===== config.mk =====
export PLATFORM = ihp-sg13g2
export DESIGN_NAME = egg_timer_ctrl
export DESIGN_NICKNAME = d
export VERILOG_FILES = /design/src/rtl/egg_timer_ctrl.sv
export SDC_FILE = /design/constraint.sdc
export NUM_CORES = 1
export LEC_CHECK = 0
export BUFFER_PORTS_ARGS = -buffer_cell sg13g2_buf_2
export CORE_ASPECT_RATIO = 0.7
export CORE_MARGIN = 30
export CORE_UTILIZATION = 49
export CTS_CLUSTER_SIZE = 8
export DETAILED_ROUTE_END_ITERATION = 10
export PLACE_DENSITY = 0.79
export SLEW_MARGIN = 25
export SYNTH_ARGS = -nofsm -noshare
export SYNTH_HDL_FRONTEND = slang
export SYNTH_SLANG_ARGS = --single-unit

===== constraint.sdc =====
create_clock -name clk -period 2.63 [get_ports clk]
set_clock_uncertainty 0.05 [all_clocks]
set_input_delay 0.3945 -clock clk [delete_from_list [all_inputs] [get_ports clk]]
set_output_delay 0.3945 -clock clk [all_outputs]
set_load 0.02 [all_outputs]

===== src/rtl/egg_timer_ctrl.sv =====
// Egg timer controller: BCD set/countdown registers driven by a SET/RUN/PAUSE/ALARM FSM.
// The alarm returns to SET on its own after ALARM_TICKS seconds, or at once on start/clear.
module egg_timer_ctrl #(
    parameter int ALARM_TICKS = 30
) (
    input  logic       clk,
    input  logic       reset_n,
    input  logic       tick_1hz,
    input  logic       btn_start,
    input  logic       btn_clear,
    input  logic       btn_min,
    input  logic       btn_sec,
    output logic [3:0] min2_set,
    output logic [3:0] min1_set,
    output logic [3:0] sec2_set,
    output logic [3:0] sec1_set,
    output logic [3:0] min2_count,
    output logic [3:0] min1_count,
    output logic [3:0] sec2_count,
    output logic [3:0] sec1_count,
    output logic       select,
    output logic [1:0] state,
    output logic       alarm
);

    localparam int TW = $clog2(ALARM_TICKS + 1);

    typedef enum logic [1:0] {
        S_SET   = 2'b00,
        S_RUN   = 2'b01,
        S_PAUSE = 2'b10,
        S_ALARM = 2'b11
    } state_t;

    state_t        state_q, state_nxt;
    logic [TW-1:0] tick_cnt;

    logic          set_nz, at_one, alarm_done;
    logic [3:0]    dm2, dm1, ds2, ds1;

    assign set_nz     = |{min2_set, min1_set, sec2_set, sec1_set};
    assign at_one     = ({min2_count, min1_count, sec2_count, sec1_count} == 16'h0001);
    assign alarm_done = tick_1hz && (tick_cnt == TW'(ALARM_TICKS - 1));

    // One-second BCD borrow chain; seconds tens wrap to 5, never 9.
    always_comb begin
        dm2 = min2_count;
        dm1 = min1_count;
        ds2 = sec2_count;
        ds1 = sec1_count;
        if (sec1_count != 4'd0) begin
            ds1 = sec1_count - 4'd1;
        end else begin
            ds1 = 4'd9;
            if (sec2_count != 4'd0) begin
                ds2 = sec2_count - 4'd1;
            end else begin
                ds2 = 4'd5;
                if (min1_count != 4'd0) begin
                    dm1 = min1_count - 4'd1;
                end else begin
                    dm1 = 4'd9;
                    dm2 = min2_count - 4'd1;
                end
            end
        end
    end

    always_ff @(posedge clk or negedge reset_n) begin
        if (!reset_n) state_q <= S_SET;
        else          state_q <= state_nxt;
    end

    always_comb begin
        state_nxt = state_q;
        case (state_q)
            S_SET: begin
                if (!btn_clear && btn_start && set_nz) state_nxt = S_RUN;
            end
            S_RUN: begin
                if (btn_clear)              state_nxt = S_SET;
                else if (tick_1hz && at_one) state_nxt = S_ALARM;
                else if (btn_start)          state_nxt = S_PAUSE;
            end
            S_PAUSE: begin
                if (btn_clear)      state_nxt = S_SET;
                else if (btn_start) state_nxt = S_RUN;
            end
            S_ALARM: begin
                if (btn_start || btn_clear || alarm_done) state_nxt = S_SET;
            end
            default: state_nxt = S_SET;
        endcase
    end

    // Set value: only editable in SET; clear wins over any increment.
    always_ff @(posedge clk or negedge reset_n) begin
        if (!reset_n) begin
            {min2_set, min1_set, sec2_set, sec1_set} <= 16'h0000;
        end else if (state_q == S_SET) begin
            if (btn_clear) begin
                {min2_set, min1_set, sec2_set, sec1_set} <= 16'h0000;
            end else begin
                if (btn_min) begin
                    if (min1_set == 4'd9) begin
                        min1_set <= 4'd0;
                        min2_set <= (min2_set == 4'd9) ? 4'd0 : min2_set + 4'd1;
                    end else begin
                        min1_set <= min1_set + 4'd1;
                    end
                end
                if (btn_sec) begin
                    if (sec1_set == 4'd9) begin
                        sec1_set <= 4'd0;
                        sec2_set <= (sec2_set == 4'd5) ? 4'd0 : sec2_set + 4'd1;
                    end else begin
                        sec1_set <= sec1_set + 4'd1;
                    end
                end
            end
        end
    end

    always_ff @(posedge clk or negedge reset_n) begin
        if (!reset_n) begin
            {min2_count, min1_count, sec2_count, sec1_count} <= 16'h0000;
        end else begin
            case (state_q)
                S_SET: begin
                    if (!btn_clear && btn_start && set_nz)
                        {min2_count, min1_count, sec2_count, sec1_count} <=
                            {min2_set, min1_set, sec2_set, sec1_set};
                end
                S_RUN: begin
                    if (btn_clear)
                        {min2_count, min1_count, sec2_count, sec1_count} <= 16'h0000;
                    else if (tick_1hz)
                        {min2_count, min1_count, sec2_count, sec1_count} <= {dm2, dm1, ds2, ds1};
                end
                S_PAUSE: begin
                    if (btn_clear)
                        {min2_count, min1_count, sec2_count, sec1_count} <= 16'h0000;
                end
                S_ALARM: begin
                    if (btn_start || btn_clear)
                        {min2_count, min1_count, sec2_count, sec1_count} <= 16'h0000;
                end
                default: ;
            endcase
        end
    end

    // Counter runs only while in ALARM and is held at zero everywhere else,
    // so every entry into ALARM starts from zero.
    always_ff @(posedge clk or negedge reset_n) begin
        if (!reset_n)
            tick_cnt <= '0;
        else if (state_q != S_ALARM || state_nxt != S_ALARM)
            tick_cnt <= '0;
        else if (tick_1hz)
            tick_cnt <= tick_cnt + TW'(1);
    end

    assign state  = state_q;
    assign select = (state_q == S_SET);
    assign alarm  = (state_q == S_ALARM);

endmodule


==> metrics.yaml <==
status: "finished clean"
track_usage: 0.0544
finalSetupTns_ps: 0
fin_ws_ps: 752
period_needed_ps: 1880
cts_buffers: 9
core-area_mm2: 0.00849
cp_max_fo: 8
hold_class: "flop to flop"
place.gp.congestion: 0.494
grt.overflow.total: 0
fin_area_mm2: 0.00492
synth_warnings: 1
cts.sinks: 39
slowest_delay_ps: 220
drv_fanout: 0
ys_ff_latch: 39
rsz0062_at_grt: "false"
seq_area_frac_synth: 0.438
drc: 0
worst-path-buf-inv: 5
antenna_left: 0
cts-resized-gates: 0
dp_cells: 353
cp_data_arrival_time_ps: 1430
port_buffers: 42
antenna_cells: 0
setup_viol: 0
synthCells: 300
clkTransAtPathRegs_ps: 40
die_y_um: 139
io_pins: 43
die_area_mm2: 0.0240
hpwl_um: 7860
antenna_found_initial: 0
rows: 20
critPathKind: "flop to primary output"
p_leak_nw: 238
clk_latency_ps: 230
fin_cells: 363
layout-drive-gt1-share: 0.152
initial_core_util: 0.514
synth_area_mm2: 0.00437
use_metal3: 0.0948
period_share: 0.714
ys_types: 32
synth_nets: 307
powerDensity_mw_per_mm2: 417
crit_top_cell: "buf_1"
first_global_vias: 2413
vias: 2433
vias_per_cell: 6.70
startpoint_type: "flop"
critPathCaptureType: "primary output"
use_metal4: 0.00129
ys.flop_type: "dfrbpq_1"
clockBufferDepth: 2
max_freq_ghz: 0.533
nets: 371
critPathSlowestCell: "dfrbpq_1"
layout_common_cells: "42 x buf_2, 39 x dfrbpq_1, 35 x o21ai_1, 27 x nand2_1, 24 x nor2_1"
metal2_usage: 0.125
slew_headroom: 0.791
drv_slew: 0
first_pass_iters: 4
synthToLayoutAreaGrowth_pct: 12.8
root_buffer: "buf_4"
post-route-util: 0.580
cts_tree: "built"
synth.avg_cell_area_um2: 14.6
busiest_layer: "Metal2"
wl_per_cell_um: 27.1
path_cells: "or2_2 > inv_2 > buf_1 > buf_1 > buf_1 > buf_2"
postCtsSetupBuffers: 0
maxCapViolCount: 0
placed_area_mm2: 0.00479
cts_hold_buf: 0
cp_top_family: "buffers and inverters"
tapCellCount: 0
required_ps: 2190
grt_max_degree: 9
hold_violations: 0
drt-initial-drc-count: 161
pre_cts_ws_ps: 867
tightest_slew_ps: 523
cts.htree.levels: 3
grt_first_pass_wirelength_um: 15200
irDropWorstVdd_uv: 3250
wl_um: 9850
die_x_um: 173
final_common_cell: "buf_2"
path summary, 6_finish.rpt:
| path | endpoint | slack [ps] | startpoint | depth (start not counted) |
|---|---|---|---|---|
| setup / recovery | select | 750 | state[0]$_DFF_PN0_ | 6 |
| hold / removal | sec1_count[1]$_DFFE_PN0P_ | 290 | sec1_count[1]$_DFFE_PN0P_ | 2 |
| setup reg to reg | sec1_count[1]$_DFFE_PN0P_ | 1010 | min1_set[0]$_DFFE_PN0P_ | 5 |
| hold reg to reg | sec1_count[1]$_DFFE_PN0P_ | 290 | sec1_count[1]$_DFFE_PN0P_ | 2 |
| max in group asynchronous | tick_cnt[4]$_DFFE_PN0P_ | 1620 | reset_n | 3 |
| min in group asynchronous | sec1_count[3]$_DFFE_PN0P_ | 330 | reset_n | 1 |
metrics by stage:
step / hold WS (ps) / power [mW]
6_report: 288 / 2.06
5_1_grt: 314 / 2.16
4_1_cts: 287 / 2.06
3_5_place_dp: 277 / 1.81
3_3_place_gp: 272 / 1.79
2_1_floorplan: 257 / 1.55
flip-flops by register name, summed over array words and instances, names as in the netlist:
signal	count
tick_cnt	5
sec1_set	4
state	2
sec2_set	4
min2_set	4
min1_set	4
sec2_count	4
min2_count	4
min1_count	4
sec1_count	4
layer usage:
layer	wire (um)	share of wire
Metal2	4790	0.49
Metal3	4710	0.48
Metal5	0	0
Metal4	349	0.035
final cells by class:
type / instances / area (um2)
flip-flops and latches: 39 / 1910
repair buffers: 65 / 548
clock buffers: 9 / 131
fillers: 505 / 3570
multi-input cells: 230 / 2220
inverters: 19 / 105
clock inverters: 1 / 5.44
worst min-delay path: cells and delay by family, from the launching register on:
kind | cells | cell delay (ps)
compound gates | 2 | 100
flops | 1 | 200
power breakdown:
group | internal, mW | switching, mW
clock network | 0.126 | 0.132
registers | 0.987 | 0.129
logic | 0.266 | 0.414
kinds of logic after synthesis:
logic type / after synthesis / share of synthesized area
AOI/OAI and AO/OA: 77 / 0.178
DFF: 39 / 0.438
and+or+nand+nor: 141 / 0.289
xor gates and xnor gates: 9 / 0.0299
muxes: 3 / 0.0125
buffers and inverters: 31 / 0.0532
Yosys cell counts (7+ instances only):
master    count  share of area
nand4_1       9          0.022
a22oi_1      16          0.040
nor2b_1       8          0.017
nand2b_1     12          0.025
nor3_1       11          0.023
buf_1         9          0.015
nor4_1        9          0.022
xor2_1        7          0.023
a21oi_1      14          0.029
o21ai_1      35          0.073
a21o_1        9          0.026
and2_1       10          0.021
inv_1        18          0.022
nand3_1      21          0.044
dfrbpq_1     39           0.44
nor2_1       24          0.040
nand2_1      27          0.045
Note: power is estimated with default switching activity, not from simulation.
